==> src/rtl/uart_pkg.sv <==
// Shared UART definitions: FSM state encoding, frame constants and baud divisor helper.
// Defining UART_TX_PARITY_EN adds the PARITY state (8E1 frames).
package uart_pkg;

    localparam int DATA_BITS = 8;
    localparam int STOP_BITS = 1;

`ifdef UART_TX_PARITY_EN
    typedef enum logic [2:0] {
        ST_IDLE   = 3'd0,
        ST_START  = 3'd1,
        ST_DATA   = 3'd2,
        ST_PARITY = 3'd3,
        ST_STOP   = 3'd4
    } state_t;
`else
    typedef enum logic [2:0] {
        ST_IDLE  = 3'd0,
        ST_START = 3'd1,
        ST_DATA  = 3'd2,
        ST_STOP  = 3'd4
    } state_t;
`endif

    // Clock cycles per bit, truncated; callers must keep the result >= 2.
    function automatic int calc_baud_div(input int clk_freq, input int baud_rate);
        return clk_freq / baud_rate;
    endfunction

endpackage

==> src/rtl/uart_tx_baud.sv <==
// Bit-period timer: counts 0..BAUD_DIV-1 while enabled and flags the last cycle of each bit.
module uart_tx_baud #(
    parameter int BAUD_DIV = 5208
) (
    input  logic clk,
    input  logic rst_n,
    input  logic clr,
    input  logic en,
    output logic bit_tick
);

    localparam int CW = $clog2(BAUD_DIV);
    localparam logic [CW-1:0] LAST = CW'(BAUD_DIV - 1);

    logic [CW-1:0] r_cnt;

    always_ff @(posedge clk) begin
        if (!rst_n) begin
            r_cnt <= '0;
        end else if (clr) begin
            r_cnt <= '0;
        end else if (en) begin
            r_cnt <= (r_cnt == LAST) ? '0 : r_cnt + CW'(1);
        end
    end

    assign bit_tick = en && (r_cnt == LAST);

endmodule

==> src/rtl/uart_tx.sv <==
// 8N1 UART transmitter (8E1 when UART_TX_PARITY_EN is defined); one byte per accepted request.
// Handshake: a request is accepted on the edge where tx_start=1 and tx_busy=0; tx_done pulses as busy falls.
module uart_tx
    import uart_pkg::*;
#(
    parameter int CLK_FREQ  = 50_000_000,
    parameter int BAUD_RATE = 9600
) (
    input  logic       clk,
    input  logic       rst_n,
    input  logic [7:0] tx_data,
    input  logic       tx_start,
    output logic       tx_busy,
    output logic       tx_done,
    output logic       rs232_tx,
    output logic [2:0] dbg_state
);

    localparam int BAUD_DIV = calc_baud_div(CLK_FREQ, BAUD_RATE);
    localparam logic [2:0] LAST_BIT  = 3'(DATA_BITS - 1);
    localparam logic [2:0] LAST_STOP = 3'(STOP_BITS - 1);

    state_t     r_state;
    logic [7:0] r_shift;
    logic [2:0] r_bit_cnt;
    logic       r_busy;
    logic       r_done;
    logic       r_tx;
`ifdef UART_TX_PARITY_EN
    logic       r_parity;
`endif

    logic w_accept;
    logic w_bit_tick;

    assign w_accept = tx_start & ~r_busy;

    uart_tx_baud #(
        .BAUD_DIV (BAUD_DIV)
    ) u_baud (
        .clk      (clk),
        .rst_n    (rst_n),
        .clr      (w_accept),
        .en       (r_busy),
        .bit_tick (w_bit_tick)
    );

    always_ff @(posedge clk) begin
        if (!rst_n) begin
            r_state   <= ST_IDLE;
            r_shift   <= '0;
            r_bit_cnt <= '0;
            r_busy    <= 1'b0;
            r_done    <= 1'b0;
            r_tx      <= 1'b1;
`ifdef UART_TX_PARITY_EN
            r_parity  <= 1'b0;
`endif
        end else begin
            r_done <= 1'b0;
            case (r_state)
                ST_IDLE: begin
                    if (w_accept) begin
                        r_state   <= ST_START;
                        r_shift   <= tx_data;
                        r_bit_cnt <= '0;
                        r_busy    <= 1'b1;
                        r_tx      <= 1'b0;
`ifdef UART_TX_PARITY_EN
                        r_parity  <= ^tx_data;
`endif
                    end
                end
                ST_START: begin
                    if (w_bit_tick) begin
                        r_state <= ST_DATA;
                        r_tx    <= r_shift[0];
                    end
                end
                ST_DATA: begin
                    if (w_bit_tick) begin
                        // Counter wraps back to 0 after the last data bit, ready for the stop phase.
                        r_bit_cnt <= r_bit_cnt + 3'd1;
                        r_shift   <= {1'b0, r_shift[7:1]};
                        if (r_bit_cnt == LAST_BIT) begin
`ifdef UART_TX_PARITY_EN
                            r_state <= ST_PARITY;
                            r_tx    <= r_parity;
`else
                            r_state <= ST_STOP;
                            r_tx    <= 1'b1;
`endif
                        end else begin
                            r_tx <= r_shift[1];
                        end
                    end
                end
`ifdef UART_TX_PARITY_EN
                ST_PARITY: begin
                    if (w_bit_tick) begin
                        r_state   <= ST_STOP;
                        r_bit_cnt <= '0;
                        r_tx      <= 1'b1;
                    end
                end
`endif
                ST_STOP: begin
                    if (w_bit_tick) begin
                        if (r_bit_cnt == LAST_STOP) begin
                            r_state <= ST_IDLE;
                            r_busy  <= 1'b0;
                            r_done  <= 1'b1;
                            r_tx    <= 1'b1;
                        end else begin
                            r_bit_cnt <= r_bit_cnt + 3'd1;
                        end
                    end
                end
                default: begin
                    r_state <= ST_IDLE;
                    r_busy  <= 1'b0;
                    r_tx    <= 1'b1;
                end
            endcase
        end
    end

    assign tx_busy   = r_busy;
    assign tx_done   = r_done;
    assign rs232_tx  = r_tx;
    assign dbg_state = r_state;

endmodule

==> config.mk <==
export PLATFORM = ihp-sg13g2
export DESIGN_NAME = uart_tx
export DESIGN_NICKNAME = d
export VERILOG_FILES = /design/src/rtl/uart_pkg.sv /design/src/rtl/uart_tx_baud.sv /design/src/rtl/uart_tx.sv
export SDC_FILE = /design/constraint.sdc
export NUM_CORES = 1
export LEC_CHECK = 0
export BUFFER_PORTS_ARGS = -buffer_cell sg13g2_buf_4
export CAP_MARGIN = 30
export CORE_MARGIN = 35
export CORE_UTILIZATION = 57
export DETAILED_ROUTE_END_ITERATION = 6
export PLACE_DENSITY = 0.82
export SETUP_SLACK_MARGIN = 0.2
export SLEW_MARGIN = 30
export SYNTH_ARGS = -nofsm -noshare
export SYNTH_HDL_FRONTEND = slang
export SYNTH_HIERARCHICAL = 1
export SYNTH_SLANG_ARGS = --single-unit
==> constraint.sdc <==
create_clock -name clk -period 3.6 [get_ports clk]
set_input_delay 0.54 -clock clk [delete_from_list [all_inputs] [get_ports clk]]
set_output_delay 0.54 -clock clk [all_outputs]
set_load 0.005 [all_outputs]
# --- Word level (Yosys, flattened, before mapping) ---
# Index checks and enable logic that the tools add are counted.
op_classes:
  add_sub_neg: 2
  n_eq_ne: 12
  muxes: 28
  n_bitwise: 4
  reduce_logical: 13
ops:
  columns: ["op", "count"]
  rows:
  - ["3-bit two-way mux", 10]
  - ["8-bit two-way mux", 2]
  - ["8-bit case mux with 2 select lines", 1]
  - ["13-bit by 1-bit adder with 13-bit output (second input constant)", 1]
  - ["13-bit == test (second input constant)", 1]
  - ["13-bit two-way mux", 1]
  - ["3-bit case mux with 4 select lines", 1]
  - ["1-bit two-way mux", 10]
  - ["5-bit AND reduction", 2]
  - ["3-bit case mux with 3 select lines", 1]
  - ["2-bit by 1-bit inequality test with 1-bit output (second input constant)", 4]
  - ["3-bit == test (second input constant)", 2]
  - ["3-bit logical NOT", 2]
  - ["2-bit inequality test (second input constant)", 3]
  - ["3-bit AND reduction", 2]
  - ["6-bit AND reduction", 1]
  - ["1-bit case mux with 4 select lines", 1]
  - ["4-bit AND reduction", 1]
  - ["2-bit OR reduction", 2]
  - ["3-bit by 1-bit adder with 3-bit output (second input constant)", 1]
  - ["3-bit by 1-bit == test with 1-bit output (second input constant)", 1]
  - ["3-bit by 2-bit == test with 1-bit output (second input constant)", 1]
  - ["1-bit NOT", 3]
  - ["1-bit case mux with 3 select lines", 1]
  - ["4 further kinds", 4]
word_totals:
  register_bits: 30
  inputBits: 11
  out_inout_bits: 6
  wordCells: 66

# --- Depth between registers and ports, before layout ---
# Gate-level depths: netlist (run 1).
logic_depth:
  word_depth: 4
  mapped_depth: 9
  ltp_nobuf: 8

# --- Cells and area by module ---
# The synthesis (run 1) kept the hierarchy.
by_module_without_submodules:
  columns: ["mod", "n_inst", "cells_each", "area_per_inst_um2", "seq_area_each_um2"]
  rows:
  - ["uart_tx", 1, 119, 1896.0, 832.8]
  - ["uart_tx_baud", 1, 71, 1204.8, 636.9]

# --- Worst setup path before layout (run 1) ---
# OpenSTA, ideal clock, no wires.
synth_path:
  kind: "reg-to-reg"
  startpoint: "register r_busy (netlist: tx_busy)"
  endpoint: "register r_bit_cnt[1]"
  setup_ns: 0.124
  arrival_ns: 1.238
  t_required_ns: 3.476
  setup_slack_ns: 2.238
  stages_incl_launch_ff: 10
  path_buffers: 1
  period_less_slack_ns: 1.362
  path_cell_list: "dfrbpq_1 -> and4_1 -> nand2b_1 -> nor2_1 -> nand2_1 -> o21ai_1 -> buf_4 -> a221oi_1 -> o21ai_1 -> o21ai_1"
synth_via:
  elab_cells_between_ends: 7
  cone_classes: "eq/ne (3); bitwise (2); reduce/logical (2)"
synth_lines:
  columns: ["item", "line_no", "source"]
  rows:
  - ["start, declared", "uart_tx.sv:26", "logic r_busy;"]
  - ["start signal, assigned", "uart_tx.sv:53", "r_busy <= 1'b0;"]
  - ["start signal, assigned", "uart_tx.sv:67", "r_busy <= 1'b1;"]
  - ["start signal, assigned", "uart_tx.sv:111", "r_busy <= 1'b0;"]
  - ["1-bit logical AND *", "uart_tx_baud.sv:27", "assign bit_tick = en && (r_cnt == LAST);"]
  - ["via w_bit_tick", "uart_tx.sv:34", "logic w_bit_tick;"]
  - ["2-bit by 1-bit inequality test with 1-bit output (no line)", null, null]
  - ["5-bit AND reduction (no line) *", null, null]
  - ["end signal, assigned", "uart_tx.sv:83", "r_bit_cnt <= r_bit_cnt + 3'd1;"]
  - ["end signal, assigned", "uart_tx.sv:115", "r_bit_cnt <= r_bit_cnt + 3'd1;"]
  - ["end, declared", "uart_tx.sv:25", "logic [2:0] r_bit_cnt;"]
# The timed path passes the listed nets; every way through them passes the cells marked *.
# A chain may end at the register's enable or synchronous reset.

# --- Worst setup path after layout (run 1) ---
layout_path:
  startpoint: "register r_busy (netlist: tx_busy)"
  endpoint: "register r_shift[5]"
layout_via:
  elab_cells_between_ends: 6
  cone_classes: "eq/ne (2); bitwise (2); reduce/logical (2)"
layout_lines:
  columns: ["item", "line_no", "source"]
  rows:
  - ["1-bit logical AND", "uart_tx_baud.sv:27", null]
  - ["via w_bit_tick", "uart_tx.sv:34", null]
  - ["2-bit by 1-bit inequality test with 1-bit output (no line)", null, null]
  - ["3-bit AND reduction (no line)", null, null]
  - ["end signal, assigned", "uart_tx.sv:65", "r_shift <= tx_data;"]
  - ["end signal, assigned", "uart_tx.sv:84", "r_shift <= {1'b0, r_shift[7:1]};"]
  - ["end, declared", "uart_tx.sv:24", "logic [7:0] r_shift;"]
# The timed path passes the listed nets, and every way through them passes these cells.

==> results.py, run 1 <==
metrics = {
    "sta": {
        "rsz0062_at_grt": "no",
        "tns_ns": 0,
        "tightestPinTransition_ns": 0.336,
        "slew_viol_final": 0,
        "finalClockSkew_ns": 0.00362,
        "max_freq_ghz": 0.611,
        "finalHoldViolations": 0,
        "maxSlewHeadroom": 0.866,
        "drv_fanout": 0,
        "fin_crit_sh": 0.455,
        "min_period_ns": 1.64,
        "setup_viol_count_final": 0,
    },
    "place": {
        "place_area_mm2": 0.00348,
        "portBuffers": 16,
        "gp_congestion": 0.500,
        "dp_hpwl_um": 3990,
    },
    "die": {
        "initial_utilization": 0.621,
        "rows": 18,
        "chipWidth_um": 144,
        "die_area_mm2": 0.0207,
        "nWellTaps": 0,
        "io_pins": 17,
        "coreArea_mm2": 0.00500,
        "die_height_um": 144,
    },
    "clocking": {
        "clock_path_buffers": 2,
        "cts_resized": 0,
        "cts_setup_buffers": 0,
        "path_clk_slew_ns": 0.04,
        "worstSkewPairLatency_ns": 0.21,
        "cts_tree": "done",
        "htree_num_levels": 3,
        "ctsRootBufferMaster": "buf_4",
        "cts_buffers": 9,
        "clock-sinks": 30,
        "cts_hold_buf": 0,
    },
    "grt": {
        "grt_usage": 0.0351,
        "grt_pass1_vias": 1421,
        "grt-ovfl-total": 0,
        "grt_first_pass_wirelength_um": 8160,
        "grt_max_degree": 9,
        "antenna_found_initial": 0,
    },
    "layout": {
        "multi_input_area_mm2": 0.00145,
        "n_fill_cell": 240,
        "nets": 258,
        "layout-area-overhead-vs-synth_pct": 16.8,
        "n_antenna_cell": 0,
        "final-seq-area_mm2": 0.00147,
        "final_area_mm2": 0.00362,
        "drive_gt1_frac": 0.134,
    },
    "detailed_routing": {
        "drc": 0,
        "antenna_left": 0,
        "route.vias.total": 1392,
        "wl_metal4_um": 131,
        "via_per_inst": 5.64,
        "drtPass1Iterations": 4,
        "dr_wl_metal3_um": 2310,
        "wl_um": 4990,
        "drt_iter0_drc": 92,
        "wl_metal2_um": 2550,
        "avgRoutedWirePerCell_um": 20.2,
    },
    "setup_path": {
        "crit_path_end_kind": "register",
        "critPathLaunchType": "register",
        "critPathMaxFanout": 8,
        "timing.rr.start": "tx_busy",
        "rrSetupSlack_ns": 1.96,
        "critPathArrivalTime_ns": 1.73,
        "regToRegEndpoint": "r_shift[5]",
        "required_ns": 3.69,
        "critical_path_class": "reg2reg",
        "rr_worst_depth": 9,
    },
    "synthesis": {
        "yosys-top-cells-count": "dfrbpq_1, nor2_1, o21ai_1",
        "synthFlopType": "dfrbpq_1",
        "synth_top_area_cell": "dfrbpq_1",
        "synthTopCellsByArea": "dfrbpq_1, nor2_1, o21ai_1",
        "syn_inst": 190,
        "syn_area_mm2": 0.00310,
        "synth.yosys.seq_area_share": 0.474,
        "synth.avg_cell_area_um2": 16.3,
        "ys_types": 36,
        "synthDominantCellAreaShare": 0.474,
        "ys_warn_count": 4,
        "synth.most_common_cell": "dfrbpq_1",
        "ys_ff_latch": 30,
    },
    "run": {
        "drv_cap": 0,
    },
    "power": {
        "power_uw": 897,
        "p_per_area_mw_per_mm2": 248,
        "ir_worst_vdd_v": 0.00144,
        "leakagePower_uw": 0.103,
    },
    "outcome": {
        "status": "finished, final reports clean",
    },
    "min_path": {
        "min_from": "r_shift[4]",
        "holdPathEnd": "r_shift[4]",
        "hp-class": "reg2reg",
        "holdPathStages": 2,
    },
}
## registers in the layout, summed over array words and instances, names as in the netlist
register,cells
u_baud/r_cnt,13
r_shift,8
dbg_state,3
r_bit_cnt,3
rs232_tx,1
tx_busy,1
tx_done,1
## worst max path at each step
stage | cells past startpoint | to | startpoint
after CTS | 8 | r_bit_cnt[1] | tx_busy
after global placement | 9 | r_shift[5] | tx_busy
final | 9 | r_shift[5] | tx_busy
after global routing | 8 | r_bit_cnt[1] | tx_busy
after detailed placement | 8 | r_bit_cnt[1] | tx_busy
after floorplan | 9 | r_bit_cnt[1] | tx_busy
## where the power goes
| part | internal, uW | total (uW) | switching (uW) |
|---|---|---|---|
| clock | 92.7 | 169 | 75.8 |
| combinational | 83.2 | 185 | 101 |
| sequential | 518 | 544 | 26.0 |
| total | 694 | 897 | 203 |
## cells by family (layout without fill, tap and decap cells)
| group | count (synthesis) | count (layout) | synth area share |
|---|---|---|---|
| other | 2 | 30 | 0.00468 |
| muxes | 8 | 8 | 0.0474 |
| and+or+nand+nor | 90 | 90 | 0.263 |
| buffers and inverters | 15 | 44 | 0.0527 |
| DFF | 30 | 30 | 0.474 |
| xor gates and xnor gates | 11 | 11 | 0.0515 |
| AOI/OAI and AO/OA | 34 | 34 | 0.106 |
## cells in the final DEF, fill, tap and decap left out, drive strengths merged
cell type / instances
nor3: 12
a21oi: 13
or4: 1
nand3: 4
nor4: 1
xor2: 5
dfrbpq: 30
a21o: 2
a22oi: 2
nand4: 3
mux2: 8
nor2b: 3
nor2: 30
xnor2: 6
tiehi: 30
or2: 3
nand3b: 1
inv: 11
nand2: 14
a221oi: 2
o21ai: 15
nand2b: 10
buf: 33
and3: 4
and4: 2
or3: 2
## critical path: stages (launching register included)
cell and delay (ns):
dfrbpq_1 0.26, and4_1 0.23, nand2b_1 0.12, nor2_1 0.24, nand2_1 0.11, o21ai_1 0.07
buf_1 0.19, nand2_2 0.15, nor2_1 0.09, nor3_1 0.04
## through the flow
stage	worst slack, ns	hold slack (ns)	std cells	util
3_3_place_gp	2.08	0.289	236	0.696
4_1_cts	1.97	0.300	247	0.725
5_1_grt	1.84	0.315	247	0.725
3_5_place_dp	2.00	0.291	236	0.696
6_report	1.96	0.300	247	0.725
2_1_floorplan	2.24	0.269	218	-
## layer usage
metal,global-route usage,part of all wire
Metal2,0.0839,0.51
Metal3,0.0591,0.46
Metal4,0,0.026
Metal5,0,0
## cell type report
| type | count | area share |
|---|---|---|
| tie | 30 | 0.0601 |
| clock inverter | 2 | 0.00301 |
| clock buffer | 9 | 0.0361 |
| inverter | 9 | 0.0135 |
| timing repair buffer | 24 | 0.0802 |
| multi-input combinational | 143 | 0.401 |
| sequential | 30 | 0.406 |
(Power assumes the default switching activity.)
==> inputs of run 2 (changes only) <==
ABC_AREA = 1   (was not set)
CORE_UTILIZATION = 53   (was 57)
PLACE_DENSITY = 0.8   (was 0.82)
clock period = 1.3 ns   (was 3.6 ns; I/O delays follow)
==> run 2 against run 1 <==
The flow now finishes with violations (setup timing). Clock power grew to 2.8 times the previous value. Clock skew is 0.0015 ns higher. Wire length increased by 34%. Combinational power increased to 7.9 times the previous value. Flip-flop and latch count did not move. Cell count increased by 40%. Sequential power rose to 2.9 times the previous value. Total power grew to 3.9 times the previous value. Worst hold slack lost 0.13 ns. Setup slack worse by 2.1 ns. Critical endpoint is now u_baud/r_cnt[1].
==> results.py, run 2 <==
metrics = {
    "place": {
        "placed_cells": 288,
        "portBuffers": 16,
        "gp_congestion": 0.479,
        "dpl_worst_slack_ns": -0.0776,
        "place_area_mm2": 0.00369,
        "dp_hpwl_um": 4200,
    },
    "setup_path": {
        "critPathMaxFanout": 2,
        "critPathLaunchType": "register",
        "critical_path_class": "reg2reg",
        "crit_path_end_kind": "register",
        "required_ns": 1.38,
        "rrSetupSlack_ns": -0.15,
        "rr_worst_depth": 18,
        "regToRegEndpoint": "u_baud/r_cnt[1]",
        "critPathArrivalTime_ns": 1.53,
        "timing.rr.start": "u_baud/r_cnt[0]",
    },
    "detailed_routing": {
        "avgRoutedWirePerCell_um": 19.3,
        "antenna_left": 0,
        "drtPass1Iterations": 4,
        "drc": 0,
        "wl_um": 6670,
        "via_per_inst": 5.21,
        "drt_iter0_drc": 131,
        "route.vias.total": 1803,
    },
    "die": {
        "die_height_um": 147,
        "nWellTaps": 0,
        "io_pins": 17,
        "die_area_mm2": 0.0217,
        "coreArea_mm2": 0.00555,
        "chipWidth_um": 147,
        "initial_utilization": 0.572,
        "rows": 19,
    },
    "sta": {
        "drv_fanout": 0,
        "finalHoldViolations": 0,
        "setup_viol_count_final": 19,
        "whs_ns": 0.167,
        "postLayoutSetupSlackWorst_ns": -0.150,
        "fin_crit_sh": 1.12,
        "slew_viol_final": 0,
        "max_freq_ghz": 0.690,
        "tightestPinTransition_ns": 0.226,
        "maxSlewHeadroom": 0.910,
        "tns_ns": -0.934,
        "rsz0062_at_grt": "yes",
        "finalClockSkew_ns": 0.00512,
        "min_period_ns": 1.45,
    },
    "synthesis": {
        "synthFlopType": "dfrbpq_1",
        "ys_warn_count": 4,
        "syn_area_mm2": 0.00318,
        "syn_inst": 227,
        "synthDominantCellAreaShare": 0.463,
        "synth.avg_cell_area_um2": 14.0,
        "synth.most_common_cell": "nand2_1",
        "synth.yosys.seq_area_share": 0.463,
        "synthTopCellsByArea": "dfrbpq_1, nand2_1, nor2_1",
        "ys_types": 24,
        "synth_top_area_cell": "dfrbpq_1",
        "ys_ff_latch": 30,
        "yosys-top-cells-count": "nand2_1, nor2_1, dfrbpq_1, inv_1, nand3_1",
    },
    "clocking": {
        "clock-sinks": 30,
        "htree_num_levels": 3,
        "cts_tree": "done",
        "ctsRootBufferMaster": "buf_4",
        "cts_buffers": 9,
        "path_clk_slew_ns": 0.03,
        "cts_hold_buf": 0,
        "clock_path_buffers": 2,
        "worstSkewPairLatency_ns": 0.21,
    },
    "power": {
        "leakagePower_uw": 0.100,
        "p_per_area_mw_per_mm2": 780,
        "ir_worst_vdd_v": 0.00780,
    },
    "run": {
        "drv_cap": 0,
    },
    "min_path": {
        "holdPathStages": 3,
        "min_from": "rst_n",
        "hp-class": "in2reg",
        "holdPathEnd": "dbg_state[1]",
    },
    "grt": {
        "metal3_usage": 0.0609,
        "grt_max_degree": 9,
        "antenna_found_initial": 0,
        "grt-ovfl-total": 0,
        "grt_first_pass_wirelength_um": 9750,
        "metal2_usage": 0.0962,
        "grt_pass1_vias": 1727,
        "grt.busiest_layer": "Metal2",
        "use_metal4": 0,
        "grt_usage": 0.0384,
    },
    "layout": {
        "n_antenna_cell": 0,
        "largest_reg_flops": 13,
        "final_area_mm2": 0.00454,
        "layout_common_cells": "buf_1, nand2_1, tiehi, buf_4",
        "largest_register": "u_baud/r_cnt",
        "top_regs": "u_baud/r_cnt (13), r_shift (8)",
        "drive_gt1_frac": 0.335,
        "stdcell_count": 346,
        "layout-area-overhead-vs-synth_pct": 42.9,
        "nets": 357,
        "final_common_cell": "buf_1",
        "n_fill_cell": 211,
    },
    "outcome": {
        "status": "finished, violations left",
        "violations": "setup timing",
    },
}
run 2: cell count changes in the layout (fill, tap and decap cells not counted), sizes merged, moves of 7 or more:
cell    delta
o21ai     -13
nand2b     -7
buf       +60
nand3     +16
nor2       +7
a21oi      +8
nand2     +37
mux2       -8
inv       +24
run 2: stage by stage:
stage           util  total power [uW]
2_1_floorplan      -              2330
3_3_place_gp   0.666              2470
3_5_place_dp   0.666              2490
4_1_cts        0.763              3130
5_1_grt        0.817              3720
6_report       0.817              3540
run 2: cells by family after synthesis:
kind of cell / after synthesis / synth area share
DFF: 30 / 0.463
and+or+nand+nor: 135 / 0.362
other: 2 / 0.00457
buffers and inverters: 37 / 0.0891
AOI/OAI and AO/OA: 23 / 0.0811
run 2: timing repair:
item	in CTS	in global routing
resized for setup	30	32
setup endpoints to repair	22	28
pin swaps	12	14
setup buffers	38	9
run 2: worst max path at each step:
stage | from | end | slack (ns) | depth (start not counted)
3_5_place_dp | u_baud/r_cnt[6] | dbg_state[1] | -0.08 | 14
3_3_place_gp | u_baud/r_cnt[6] | r_bit_cnt[0] | -0.06 | 13
2_1_floorplan | tx_busy | r_shift[6] | 0.03 | 16
4_1_cts | tx_busy | dbg_state[1] | -0.03 | 17
6_report | u_baud/r_cnt[0] | u_baud/r_cnt[1] | -0.15 | 18
5_1_grt | u_baud/r_cnt[0] | u_baud/r_cnt[1] | -0.24 | 18
run 2: metal layers:
metal | vias up | share of wire | wire length [um]
Metal1 | 956 | - | -
Metal5 | - | 0.0064 | 43
Metal4 | 4 | 0.045 | 303
Metal3 | 52 | 0.40 | 2650
Metal2 | 791 | 0.55 | 3680
run 2: area by class of cell:
class / instances / area, um2 / area share
timing repair buffer: 84 / 943 / 0.208
clock buffer: 9 / 131 / 0.0288
clock inverter: 2 / 10.9 / 0.00240
multi-input combinational: 158 / 1550 / 0.342
sequential: 30 / 1480 / 0.326
inverter: 33 / 203 / 0.0448
tie: 30 / 218 / 0.0480
run 2: where the power goes:
group	internal [uW]	switching, uW	total, uW
clock network	257	214	471
logic	771	702	1470
registers	1500	95.3	1590
total	2530	1010	3540
run 2: critical path: stages (launching register included):
cell and delay (ns):
dfrbpq_2 0.19, nand2_2 0.06, buf_1 0.08, buf_1 0.06, buf_1 0.06, buf_1 0.06
buf_1 0.07, buf_1 0.06, buf_1 0.06, buf_1 0.07, buf_1 0.06, buf_1 0.06
buf_1 0.06, buf_1 0.07, buf_1 0.08, buf_1 0.08, inv_2 0.04, nor2_2 0.03
nor3_2 0.08
==> inputs of run 3 (changes only) <==
CORE_UTILIZATION = 50   (was 53)
PLACE_DENSITY = 0.76   (was 0.8)
==> run 3 against run 2 <==
The flow still finishes with violations (setup timing). Setup slack gained 0.13 ns. Die area grew 3.1%. Final area decreased by 8.3%. Cell count decreased by 7.5%. Register-to-register slack better by 0.13 ns. Clock power rose by 16%. Total power shrank 8.7%. Core utilization down 12 points. Non-clock buffer count decreased by 31. Clock skew up 0.0045 ns. Flip-flop and latch count did not move. Largest cell class unchanged.
==> results.py, run 3 (synthesized netlist as in run 2, its figures left out) <==
metrics = {
    "layout": {
        "n_antenna_cell": 0,
        "n_fill_cell": 300,
        "stdcell_count": 320,
        "top_regs": "u_baud/r_cnt (13), r_shift (8)",
        "multi_input_area_mm2": 0.00154,
        "largest_reg_flops": 13,
        "nets": 326,
        "largest_register": "u_baud/r_cnt",
        "final_common_cell": "nand2_1",
        "final-seq-area_mm2": 0.00148,
        "drive_gt1_frac": 0.313,
        "layout_common_cells": "nand2_1, buf_1, tiehi",
        "layout-area-overhead-vs-synth_pct": 31.0,
    },
    "setup_path": {
        "rr_worst_depth": 15,
        "critPathLaunchType": "register",
        "critPathMaxFanout": 8,
        "required_ns": 1.40,
        "crit_path_end_kind": "register",
        "critPathArrivalTime_ns": 1.42,
        "rrSetupSlack_ns": -0.02,
        "crit_chain": "nand2_2, nor2b_2, inv_2, nor2_2, inv_2, nor2_2, inv_2, nor2_2, inv_2, nand3_1, nand3_1, buf_4, buf_1, a21oi_2, nor2_2",
        "slowest_stage": "dfrbpq_2",
        "critical_path_class": "reg2reg",
        "max_stage_delay_ns": 0.19,
    },
    "clocking": {
        "clock-sinks": 30,
        "path_clk_slew_ns": 0.04,
        "ctsRootBufferMaster": "buf_4",
        "clock_path_buffers": 2,
        "cts_buffers": 9,
        "cts_hold_buf": 0,
        "worstSkewPairLatency_ns": 0.23,
        "htree_num_levels": 3,
        "cts_tree": "done",
    },
    "power": {
        "seqPwrFrac": 0.492,
        "p_clk_frac": 0.169,
        "ir_worst_vdd_v": 0.0163,
        "swShare": 0.295,
        "p_int_uw": 2280,
        "leakagePower_uw": 0.137,
        "p_sw_uw": 951,
        "p_per_area_mw_per_mm2": 776,
        "power_uw": 3230,
        "pwr-share-comb": 0.339,
    },
    "sta": {
        "fin_crit_sh": 1.02,
        "min_period_ns": 1.32,
        "finalClockSkew_ns": 0.00962,
        "slew_viol_final": 0,
        "postLayoutSetupSlackWorst_ns": -0.0222,
        "rsz0062_at_grt": "yes",
        "setup_viol_count_final": 5,
        "drv_fanout": 0,
        "finalHoldViolations": 0,
        "tns_ns": -0.0349,
        "max_freq_ghz": 0.756,
        "tightestPinTransition_ns": 0.217,
        "maxSlewHeadroom": 0.914,
    },
    "die": {
        "nWellTaps": 0,
        "io_pins": 17,
        "chipWidth_um": 150,
        "coreArea_mm2": 0.00599,
        "die_height_um": 150,
        "rows": 20,
        "die_area_mm2": 0.0224,
        "initial_utilization": 0.530,
    },
    "place": {
        "dp_hpwl_um": 4210,
        "portBuffers": 16,
        "placed_cells": 282,
        "gp_congestion": 0.491,
    },
    "detailed_routing": {
        "drtPass1Iterations": 4,
        "wl_um": 5840,
        "drc": 0,
        "drt_iter0_drc": 57,
        "route.vias.total": 1608,
        "avgRoutedWirePerCell_um": 18.3,
        "antenna_left": 0,
        "via_per_inst": 5.03,
    },
    "min_path": {
        "holdPathStages": 3,
        "hp-class": "in2reg",
    },
    "grt": {
        "grt_first_pass_wirelength_um": 8900,
        "grt-ovfl-total": 0,
        "grt_max_degree": 9,
        "grt_pass1_vias": 1577,
        "grt_usage": 0.0355,
        "antenna_found_initial": 0,
    },
    "outcome": {
        "violations": "setup timing",
        "status": "finished, violations left",
    },
    "run": {
        "drv_cap": 0,
    },
}
run 3: changes by cell type in the layout (fill, tap and decap cells not counted), sizes merged:
cell	delta
buf	-26
run 3: critical path: cells and delay by family, from the launching register on:
family,cells,cell delay (ns)
flip-flops,1,0.19
buffers and inverters,6,0.38
AND/OR/NAND/NOR,8,0.56
AO/OA/AOI/OAI,1,0.08
run 3: metal layers:
metal,share of wire,global-route usage,vias to the layer above,wire length (um)
Metal1,-,-,891,-
Metal2,0.53,0.0876,664,3100
Metal3,0.42,0.0574,50,2460
Metal4,0.044,0,3,257
Metal5,0.0048,0,-,28
run 3: final timing paths:
path,startpoint,endpoint
max,tx_busy,r_shift[6]
max reg2reg,tx_busy,r_shift[6]
min reg2reg,r_shift[7],r_shift[7]
min,rst_n,dbg_state[1]
run 3: area by class of cell:
class,instances,area share
flip-flops and latches,30,0.355
tie cells,30,0.0523
multi-input cells,158,0.371
clock buffers,14,0.0401
inverters,33,0.0471
clock inverters,2,0.00262
repair buffers,53,0.132
run 3: metrics by stage:
stage          worst slack [ns]  hold slack, ns   util  cell area [um2]
2_1_floorplan            0.0271           0.279      -             3400
3_3_place_gp             0.0442           0.299  0.612             3670
3_5_place_dp           -0.00500           0.304  0.612             3670
4_1_cts                  0.0202           0.150  0.672             4020
5_1_grt                  -0.107           0.136  0.695             4160
6_report                -0.0222           0.151  0.695             4160
run 3: repair_timing:
item,in CTS,in global routing
resized for setup,14,20
setup buffers,16,6
endpoints found under the setup margin,22,25
pin swaps,8,6
run 3: power by group through the flow:
stage / sequential [uW] / combinational, uW / clock, uW
floorplan: 1580 / 747 / 0
global placement: 1600 / 896 / 0
detailed placement: 1610 / 913 / 0
CTS: 1590 / 998 / 559
global route: 1610 / 1200 / 602
finish: 1590 / 1090 / 546
